[src/rtl/tru_nibble_seq_if.sv]
// tru_nibble_seq_if: start/busy/done handshake and operand/result bus for tru_nibble_seq
//   start, a_in, b_in, bin : request and operands (master -> slave)
//   busy, done             : handshake status (slave -> master)
//   d_out, bo, zero        : registered difference, borrow-out, zero flag (slave -> master)
interface tru_nibble_seq_if #(parameter int NIBBLES = 4);
    localparam int W = 4 * NIBBLES;
    logic         start;
    logic [W-1:0] a_in;
    logic [W-1:0] b_in;
    logic         bin;
    logic         busy;
    logic         done;
    logic [W-1:0] d_out;
    logic         bo;
    logic         zero;
    modport master (output start, a_in, b_in, bin, input busy, done, d_out, bo, zero);
    modport slave (input start, a_in, b_in, bin, output busy, done, d_out, bo, zero);
endinterface

[src/rtl/tru_nibble_seq.sv]
// tru_nibble_seq: nibble-serial W-bit subtractor D = A - B - bin sharing one tru_4bit slice
//   clk, rst : rising-edge clock, asynchronous active-high reset
//   bus      : tru_nibble_seq_if slave (start/a_in/b_in/bin in; busy/done/d_out/bo/zero out)
// tru_4bit: 4-bit ripple subtractor slice (A - B - bin -> D, borrow-out bo)
module tru_4bit (
    input  logic [3:0] A,
    input  logic [3:0] B,
    input  logic       bin,
    output logic [3:0] D,
    output logic       bo
);
    // The 5th bit of the widened difference is the borrow-out.
    assign {bo, D} = {1'b0, A} - {1'b0, B} - {4'b0, bin};
endmodule

module tru_nibble_seq #(parameter int NIBBLES = 4) (
    input logic             clk,
    input logic             rst,
    tru_nibble_seq_if.slave bus
);
    localparam int W  = 4 * NIBBLES;
    localparam int CW = NIBBLES > 1 ? $clog2(NIBBLES) : 1;
    typedef enum logic [1:0] {IDLE, RUN, DONE} state_t;
    state_t        state, nxt;
    logic [W-1:0]  a_sh, b_sh, d_sh;
    logic          brw;
    logic [CW-1:0] cnt;
    logic [3:0]    d_nib;
    logic          bo_nib;
    logic [W+3:0]  d_cat;
    logic [W-1:0]  d_next;
    logic          last;
    tru_4bit slice (.A(a_sh[3:0]), .B(b_sh[3:0]), .bin(brw), .D(d_nib), .bo(bo_nib));
    // Concatenate then drop the low nibble so the shift also works when W == 4.
    assign d_cat  = {d_nib, d_sh};
    assign d_next = d_cat[W+3:4];
    assign last   = cnt == CW'(NIBBLES - 1);
    always_ff @(posedge clk or posedge rst) begin
        if (rst) state <= IDLE;
        else     state <= nxt;
    end
    always_comb begin
        nxt = state;
        case (state)
            IDLE:    nxt = bus.start ? RUN : IDLE;
            RUN:     nxt = last ? DONE : RUN;
            default: nxt = IDLE;
        endcase
    end
    always_comb begin
        bus.busy = state == RUN;
        bus.done = state == DONE;
    end
    always_ff @(posedge clk or posedge rst) begin
        if (rst) begin
            a_sh      <= '0;
            b_sh      <= '0;
            d_sh      <= '0;
            brw       <= 1'b0;
            cnt       <= '0;
            bus.d_out <= '0;
            bus.bo    <= 1'b0;
            bus.zero  <= 1'b0;
        end else if (state == IDLE && bus.start) begin
            a_sh <= bus.a_in;
            b_sh <= bus.b_in;
            brw  <= bus.bin;
            cnt  <= '0;
        end else if (state == RUN) begin
            a_sh <= a_sh >> 4;
            b_sh <= b_sh >> 4;
            d_sh <= d_next;
            brw  <= bo_nib;
            cnt  <= cnt + 1'b1;
            if (last) begin
                bus.d_out <= d_next;
                bus.bo    <= bo_nib;
                bus.zero  <= d_next == '0;
            end
        end
    end
endmodule

[src/flat_wrapper.sv]
// flat-port wrapper written by rule: the top's interface ports become plain ports
module tru_nibble_seq_flat 
#(parameter int NIBBLES = 4)
  (clk, rst, bus_start, bus_a_in, bus_b_in, bus_bin, bus_busy, bus_done, bus_d_out, bus_bo, bus_zero);
  tru_nibble_seq_if #(.NIBBLES(NIBBLES)) bus_i ();
  input logic clk;
  input logic rst;
  input wire logic [$bits(bus_i.start)-1:0] bus_start;
  input wire logic [$bits(bus_i.a_in)-1:0] bus_a_in;
  input wire logic [$bits(bus_i.b_in)-1:0] bus_b_in;
  input wire logic [$bits(bus_i.bin)-1:0] bus_bin;
  output wire logic [$bits(bus_i.busy)-1:0] bus_busy;
  output wire logic [$bits(bus_i.done)-1:0] bus_done;
  output wire logic [$bits(bus_i.d_out)-1:0] bus_d_out;
  output wire logic [$bits(bus_i.bo)-1:0] bus_bo;
  output wire logic [$bits(bus_i.zero)-1:0] bus_zero;
  assign bus_i.start = bus_start;
  assign bus_i.a_in = bus_a_in;
  assign bus_i.b_in = bus_b_in;
  assign bus_i.bin = bus_bin;
  assign bus_busy = bus_i.busy;
  assign bus_done = bus_i.done;
  assign bus_d_out = bus_i.d_out;
  assign bus_bo = bus_i.bo;
  assign bus_zero = bus_i.zero;
  tru_nibble_seq #(.NIBBLES(NIBBLES)) u_core (.clk(clk), .rst(rst), .bus(bus_i));
endmodule
[config.mk]
export PLATFORM = asap7
export DESIGN_NAME = tru_nibble_seq_flat
export DESIGN_NICKNAME = d
export VERILOG_FILES = /design/src/rtl/tru_nibble_seq_if.sv /design/src/rtl/tru_nibble_seq.sv /design/src/flat_wrapper.sv
export SDC_FILE = /design/constraint.sdc
export NUM_CORES = 1
export LEC_CHECK = 0
export ABC_AREA = 1
export BUFFER_PORTS_ARGS = -buffer_cell BUFx2_ASAP7_75t_R
export CORE_MARGIN = 1
export CORE_UTILIZATION = 49
export CORNER = TC
export DETAILED_ROUTE_END_ITERATION = 8
export PLACE_DENSITY = 0.72
export SLEW_MARGIN = 0
export SYNTH_ARGS = -nofsm -noshare
export SYNTH_HDL_FRONTEND = slang
export SYNTH_SLANG_ARGS = --single-unit
[constraint.sdc]
# times in ps, capacitances in fF
create_clock -name clk -period 350 [get_ports clk]
set_input_delay 105 -clock clk [delete_from_list [all_inputs] [get_ports clk]]
set_output_delay 105 -clock clk [all_outputs]
set_load 5 [all_outputs]
==> qor.csv, run 1 <==
metric,value,unit
status,finished clean,
core_area,91.9,um^2
drc,0,
p_sw,0.000482,W
post_dp_cell_area,54.9,um^2
ys_seq_area_frac,0.541,
powerDensity,20300,mW/mm^2
htree_levels,3,
place_ws,21.6,ps
power_frac_seq,0.366,
rrSetupSlack,31,ps
antennaDiodeCount,0,
start_util,0.511,
cts_setup_buffers,0,
synth_cells,302,
wl_per_cell,1.55,um
r2r.worst_path.cells,12,
clk_pin_slew,33,ps
port_buffers,55,
die_width,11.8,um
avgSynthCellArea,0.155,um^2
finalSetupViolCount,0,
grt_max_degree,68,
worstHoldPathType,in2reg,
period_share,0.932,
cts-buffers-inserted,9,
area_growth,20.5,%
drtIter0Drc,116,
pwr-share-comb,0.501,
finalHoldViolCount,0,
max-cap-violations,0,
cp-start-kind,flop,
grt_pass1_vias,2939,
synth_cell_types,26,
final_area,56.5,um^2
final_nets,468,
p_leak,32.3,nW
p_int,0.000665,W
slowest_delay,88,ps
cp-end-kind,output port,
min_period,326,ps
worstReg2RegStart,u_core.brw$_DFFE_PP0P_,
ant_nets,0,
crit_start,u_core.state[1]$_DFF_PP0_,
setup_tns,0,ps
crit_chain,NAND2x2 -> INVx2 -> BUFx2,
synthArstFlopShare,1.00,
clock-sinks,67,
path_class,reg2out,
cts_resized,0,
cp_max_fo,5,
max_freq,3060,MHz
layout_setup_ws,23.7,ps
worstMarginPinSlew,171,ps
switching_share,0.420,
totalWireLength,780,um
dp_hpwl,556,um
worst_clock_skew,5.43,ps
synth_top_area_share,0.541,
place_congestion,0.538,
slew_headroom,0.465,
fillCellCount,510,
pin_count,56,
grtUsageTotal,0.0747,
grt_pass1_wl,1330,um
clock_latency,62,ps
final_util,0.615,
clockBufferDepth,2,
die-area,139,um^2
vias,2944,
p_clk_frac,0.132,
via_per_inst,5.85,
cts_root_buffer,BUFx2,
netlist_area,46.9,um^2
synth.area.top_cells,"DFFASRHQNx1 (54%), NOR2x1 (8.9%), INVx1 (5.6%)",
cts_tree,built,
yosys_warnings,1,
gr-total-overflow,0,
ys_seq_elements,67,
yosys.area.top_type,DFFASRHQNx1,
die_y,11.8,um
crit_end,bus_busy,
ir_drop,6350,uV
cts_hold_buf,0,
worstPathRequired,245,ps
ys.flop_type,DFFASRHQNx1,
drive_gt1_frac,0.240,
slowest_stage,DFFASRHQNx1,
dr.pass1.iters,4,
rows,35,
rsz0062_at_grt,no,
reg2reg_to,u_core.bus.zero$_DFFE_PP0P_,
crit_arrival,221,ps
slew_viol_final,0,
## worst min path at each step
| stage | slack [ps] | start | cells past startpoint | endpoint |
|---|---|---|---|---|
| 3_3_place_gp | 58 | u_core.b_sh[5]$_DFFE_PP0P_ | 1 | u_core.b_sh[5]$_DFFE_PP0P_ |
| 3_5_place_dp | 59 | u_core.a_sh[10]$_DFFE_PP0P_ | 1 | u_core.a_sh[10]$_DFFE_PP0P_ |
| 2_1_floorplan | 57 | u_core.a_sh[10]$_DFFE_PP0P_ | 1 | u_core.a_sh[10]$_DFFE_PP0P_ |
| 5_1_grt | 51 | bus_a_in[14] | 2 | u_core.a_sh[14]$_DFFE_PP0P_ |
| 6_report | 55 | bus_b_in[7] | 3 | u_core.b_sh[7]$_DFFE_PP0P_ |
| 4_1_cts | 53 | bus_b_in[8] | 3 | u_core.b_sh[8]$_DFFE_PP0P_ |
## cell type report
cell class / count / area, um^2 / share of cell area
clock buffer: 15 / 1.59 / 0.0281
inverter: 63 / 2.84 / 0.0503
multi-input combinational: 157 / 16.9 / 0.298
sequential: 67 / 25.4 / 0.449
tap: 70 / 2.04 / 0.0361
tie: 67 / 2.93 / 0.0518
timing repair buffer: 64 / 4.86 / 0.0859
## power by group through the flow
stage | clock (W) | combinational [W] | sequential [W]
after detailed placement | 0 | 0.000568 | 0.000428
after CTS | 0.000153 | 0.000570 | 0.000421
after global placement | 0 | 0.000563 | 0.000427
final | 0.000152 | 0.000575 | 0.000420
after floorplan | 0 | 0.000506 | 0.000419
after global routing | 0.000160 | 0.000609 | 0.000427
## cell families after synthesis
logic type / Yosys count / share of synthesized area
compound gates: 79 / 0.197
xor+xnor: 2 / 0.00684
fa+ha+maj: 3 / 0.0131
buf+inv: 77 / 0.0982
flops: 67 / 0.541
other cells: 1 / 0.000932
simple gates: 73 / 0.142
## flip-flops by register name (all words and copies together) (netlist names)
| register | cells |
|---|---|
| u_core.cnt | 2 |
| u_core.d_sh | 12 |
| u_core.a_sh | 16 |
| u_core.b_sh | 16 |
| u_core.brw | 1 |
| u_core.bus.zero | 1 |
| u_core.state | 2 |
| u_core.bus.d_out | 16 |
| u_core.bus.bo | 1 |
## Yosys cell counts, types with 3 or more instances
cell / number
NAND2x2: 4
BUFx2: 6
AND2x2: 5
NOR2x1: 48
INVx1: 60
AO22x1: 8
FAx1: 3
OAI21x1: 13
AO21x2: 7
DFFASRHQNx1: 67
AO221x1: 16
NAND2x1: 13
AO21x1: 22
BUFx6f: 5
AOI22x1: 8
## routing by layer
| layer | vias to the layer above | share of wire | GRT usage | wire length, um |
|---|---|---|---|---|
| M1 | 1142 | - | - | - |
| M2 | 1618 | 0.37 | 0.169 | 289 |
| M3 | 151 | 0.48 | 0.144 | 378 |
| M4 | 33 | 0.10 | 0.0267 | 80 |
| M5 | 0 | 0.040 | 0.0289 | 31 |
| M6 | 0 | 0 | 0 | 0 |
| M7 | - | 0 | 0 | 0 |
## worst max-delay path: cells and delay by family (launching register included)
family        cells  cell delay (ps)
buf+inv           2               41
flops             1               88
simple gates      1               30
## metrics by stage
step	instances	hold WS [ps]	power, W
2_1_floorplan	368	56.7	0.000925
3_3_place_gp	487	58.3	0.000990
3_5_place_dp	487	58.7	0.000997
4_1_cts	502	53.4	0.00114
5_1_grt	503	50.7	0.00120
6_report	503	55.4	0.00115
## cells in the final DEF (no fill, tap or decap), types with 13 or more instances in the layout
cell / count
INVx1: 59
TIEHIx1: 67
AO21x1: 22
NOR2x1: 48
OAI21x1: 13
AO221x1: 16
DFFASRHQNx1: 67
NAND2x1: 13
BUFx2: 66
Power figures use the tool's default switching activity.
==> run 2, diff against run 1 <==
==> constraint.sdc (replaced) <==
# times in ps, capacitances in fF
create_clock -name clk -period 350 [get_ports clk]
set_input_delay 70 -clock clk [delete_from_list [all_inputs] [get_ports clk]]
set_output_delay 70 -clock clk [all_outputs]
set_load 5 [all_outputs]
==> qor.csv, run 2 (same netlist as run 1, synthesis figures left out) <==
metric,value,unit
clk_pin_slew,35,ps
final_area,56.6,um^2
violations,negative setup slack,
wl_per_cell,1.57,um
crit_arrival,281,ps
dpl.cell_count,487,
cp-start-kind,flop,
p_int,0.000649,W
whs,19.4,ps
drive_gt1_frac,0.240,
wl_m2,296,um
gr-total-overflow,0,
final_util,0.616,
slew_viol_final,0,
cts_tree,built,
clock-sinks,67,
highest_layer,M5,
pwr-share-comb,0.504,
cp-end-kind,output port,
port_buffers,55,
via_per_inst,5.82,
post_dp_cell_area,55.0,um^2
slew_headroom,0.640,
p_sw,0.000484,W
worst_clock_skew,6.09,ps
totalWireLength,792,um
crit_chain,NAND2x2 -> BUFx8 -> INVx2 -> BUFx2,
p_clk_frac,0.126,
grt_pass1_vias,2976,
clock_latency,62,ps
cp_max_fo,38,
worstMarginPinSlew,115,ps
period_share,1.00,
fillCellCount,526,
worstPathRequired,280,ps
ant_nets,0,
ir_drop,5900,uV
max_freq,2850,MHz
grt_pass1_wl,1330,um
die_width,11.8,um
m4_length,73,um
worstHoldPathType,in2reg,
final_nets,468,
max-cap-violations,0,
powerDensity,20000,mW/mm^2
layout_common_cells,"DFFASRHQNx1 (67), TIEHIx1 (67), BUFx2 (64), INVx1 (59), NOR2x1 (48)",
drtIter0Drc,121,
clockBufferDepth,2,
area_growth,20.5,%
antennaDiodeCount,0,
path_class,reg2out,
power_frac_seq,0.371,
p_leak,32.6,nW
setup_tns,-1.32,ps
layout_setup_ws,-1.32,ps
switching_share,0.427,
fin_cells,503,
vias,2925,
dr.pass1.iters,5,
slowest_stage,DFFASRHQNx1,
wl_m3,389,um
pin_count,56,
core_area,91.9,um^2
reg_top3,"u_core.a_sh x16, u_core.b_sh x16, u_core.bus.d_out x16",
cts-buffers-inserted,9,
slowest_delay,84,ps
drc,0,
grtUsageTotal,0.0741,
status,"complete, but fails checks",
die-area,139,um^2
start_util,0.511,
htree_levels,3,
finalHoldViolCount,0,
dp_hpwl,582,um
min_period,351,ps
rows,35,
cts_hold_buf,0,
die_y,11.8,um
grt_max_degree,43,
finalSetupViolCount,1,
cts_root_buffer,BUFx2,
place_congestion,0.528,
run 2: power by group through the flow:
stage / clock network [W] / registers [W] / logic, W
after floorplan: 0 / 0.000419 / 0.000506
after global placement: 0 / 0.000427 / 0.000563
after detailed placement: 0 / 0.000429 / 0.000569
after CTS: 0.000144 / 0.000422 / 0.000571
after global routing: 0.000152 / 0.000426 / 0.000602
final: 0.000142 / 0.000420 / 0.000571
run 2: worst max-delay path, delay by kind of cell (launching register included):
kind                   cells  cell delay, ps
AND/OR/NAND/NOR            1              28
flip-flops                 1              84
buffers and inverters      3              87
run 2: final cells by class:
class,instances,area (um^2),share of cell area
clock buffers,12,1.24,0.0219
clock inverters,3,0.233,0.00412
inverters,63,2.84,0.0503
multi-input cells,157,16.9,0.298
flip-flops and latches,67,25.4,0.449
well taps,70,2.04,0.0361
tie cells,67,2.93,0.0518
repair buffers,64,5.00,0.0884
run 2: per-layer routing:
metal	global-route usage	up-vias
M7	0	-
M6	0	0
M5	0.0280	0
M4	0.0294	35
M3	0.148	148
M2	0.160	1600
M1	-	1142
run 2: final timing paths:
path                                        startpoint                           to  slack [ps]  cells after the start
setup / recovery             u_core.state[1]$_DFF_PP0_                     bus_busy          -1                      4
hold / removal                            bus_b_in[10]  u_core.b_sh[10]$_DFFE_PP0P_          19                      3
setup reg to reg            u_core.b_sh[0]$_DFFE_PP0P_  u_core.bus.zero$_DFFE_PP0P_          30                     11
hold reg to reg            u_core.a_sh[10]$_DFFE_PP0P_  u_core.a_sh[10]$_DFFE_PP0P_          57                      1
max in group asynchronous                          rst   u_core.b_sh[9]$_DFFE_PP0P_         228                      3
min in group asynchronous                          rst   u_core.d_sh[5]$_DFFE_PP0P_          25                      2
run 2: timing repair:
action	in CTS	in global routing
gates resized for setup	0	1
endpoints found under the setup margin	0	1
setup buffers	0	1
run 2: through the flow:
step / total power, W / setup WS [ps]
detailed placement: 0.000998 / 33.6
CTS: 0.00114 / 2.04
finish: 0.00113 / -1.32
floorplan: 0.000925 / 41.9
global route: 0.00118 / -0.287
global placement: 0.000990 / 43.3
==> run 3, diff against run 2 <==
Settings changed: PLACE_DENSITY 0.72 to 0.74.
Clock period 350 ps to 300 ps, I/O delays scaled along.
==> qor.csv, run 3 (same netlist as run 1, synthesis figures left out) <==
metric,value,unit
reg2reg_to,u_core.bus.zero$_DFFE_PP0P_,
die_width,11.8,um
antennaDiodeCount,0,
finalSetupViolCount,1,
seqCellArea,25.4,um^2
setup_tns,-8.09,ps
core_area,91.9,um^2
drive_gt1_frac,0.262,
cp-end-kind,flop,
pin_count,56,
drc,0,
die-area,139,um^2
powerDensity,23600,mW/mm^2
cts-buffers-inserted,9,
clock_latency,64,ps
worstPathRequired,347,ps
reg_top3,"u_core.a_sh x16, u_core.b_sh x16, u_core.bus.d_out x16",
cp_max_fo,2,
htree_levels,3,
violations,negative setup slack,
period_share,1.03,
wl_per_cell,1.57,um
fillCellCount,529,
worst_clock_skew,6.64,ps
grtUsageTotal,0.0755,
crit_start,u_core.a_sh[0]$_DFFE_PP0P_,
crit_arrival,355,ps
clk_pin_slew,36,ps
wl_m3,397,um
drtIter0Drc,117,
worstMarginPinSlew,106,ps
cts_hold_buf,0,
final_util,0.624,
multi_input_area,16.9,um^2
status,"complete, but fails checks",
worstReg2RegStart,u_core.a_sh[0]$_DFFE_PP0P_,
min_period,308,ps
highest_layer,M5,
path_class,reg2reg,
area_growth,22.2,%
grt_pass1_vias,3023,
slew_headroom,0.670,
m4_length,81,um
port_buffers,55,
die_y,11.8,um
dr.pass1.iters,4,
ant_nets,0,
r2r.worst_path.cells,10,
whs,8.34,ps
layout_common_cells,"DFFASRHQNx1 (67), TIEHIx1 (67), BUFx2 (63), INVx1 (57), NOR2x1 (48)",
p_leak,33.5,nW
cts_tree,built,
place_congestion,0.521,
grt_max_degree,47,
clockBufferDepth,2,
layout_setup_ws,-8.09,ps
worstHoldPathType,in2reg,
cts_root_buffer,BUFx2,
final_nets,477,
via_per_inst,5.86,
start_util,0.511,
gr-total-overflow,0,
rows,35,
cp-start-kind,flop,
ir_drop,7080,uV
max-cap-violations,0,
rsz0062_at_grt,yes,
vias,3006,
max_freq,3250,MHz
totalWireLength,807,um
crit_end,u_core.bus.zero$_DFFE_PP0P_,
rrSetupSlack,-8,ps
grt_pass1_wl,1350,um
dp_hpwl,600,um
wl_m2,297,um
slew_viol_final,0,
clock-sinks,67,
min_path_cells,3,
finalHoldViolCount,0,
[run 3: worst min path at each step]
stage,start,end,slack [ps]
2_1_floorplan,u_core.a_sh[10]$_DFFE_PP0P_,u_core.a_sh[10]$_DFFE_PP0P_,57
3_3_place_gp,u_core.b_sh[8]$_DFFE_PP0P_,u_core.b_sh[8]$_DFFE_PP0P_,58
3_5_place_dp,u_core.b_sh[10]$_DFFE_PP0P_,u_core.b_sh[10]$_DFFE_PP0P_,59
4_1_cts,bus_b_in[8],u_core.b_sh[8]$_DFFE_PP0P_,7
5_1_grt,bus_b_in[15],u_core.b_sh[15]$_DFFE_PP0P_,3
6_report,bus_a_in[8],u_core.a_sh[8]$_DFFE_PP0P_,8
[run 3: per-layer routing]
layer  GRT usage  up-vias
M1             -     1161
M2         0.163     1670
M3         0.152      145
M4        0.0297       30
M5        0.0280        0
M6             0        0
M7             0        -
[run 3: power by group]
part / internal (W) / total [W] / switching [W]
registers: 0.000403 / 0.000489 / 0.0000865
clock network: 0.0000633 / 0.000164 / 0.000100
logic: 0.000307 / 0.000703 / 0.000395
total: 0.000774 / 0.00136 / 0.000582
[run 3: critical path: stages (launching register included)]
cell	delay [ps]
DFFASRHQNx1	72
FAx1	27
INVx1	18
FAx1	23
INVx1	21
FAx1	62
NOR2x1	20
NAND2x1	12
NOR2x1	12
NAND2x1	11
OAI21x1	13
[run 3: what timing repair did]
item,4_1_cts,5_1_grt
resized for setup,3,3
setup buffers,1,4
setup endpoints to repair,2,4
[run 3: area by class of cell]
type / instances / area share
sequential: 67 / 0.443
multi-input combinational: 157 / 0.294
timing repair buffer: 73 / 0.0997
tie: 67 / 0.0511
inverter: 63 / 0.0509
tap: 70 / 0.0356
clock buffer: 11 / 0.0181
clock inverter: 5 / 0.00738
[run 3: stage by stage]
| step | worst slack [ps] | power [W] | cell area, um^2 | std cells |
|---|---|---|---|---|
| floorplan | -8.06 | 0.00108 | 49.8 | 368 |
| global placement | -3.14 | 0.00117 | 55.3 | 492 |
| detailed placement | -9.23 | 0.00118 | 55.3 | 492 |
| CTS | -10.3 | 0.00135 | 56.9 | 509 |
| global route | -32.7 | 0.00141 | 57.3 | 513 |
| finish | -8.09 | 0.00136 | 57.3 | 513 |
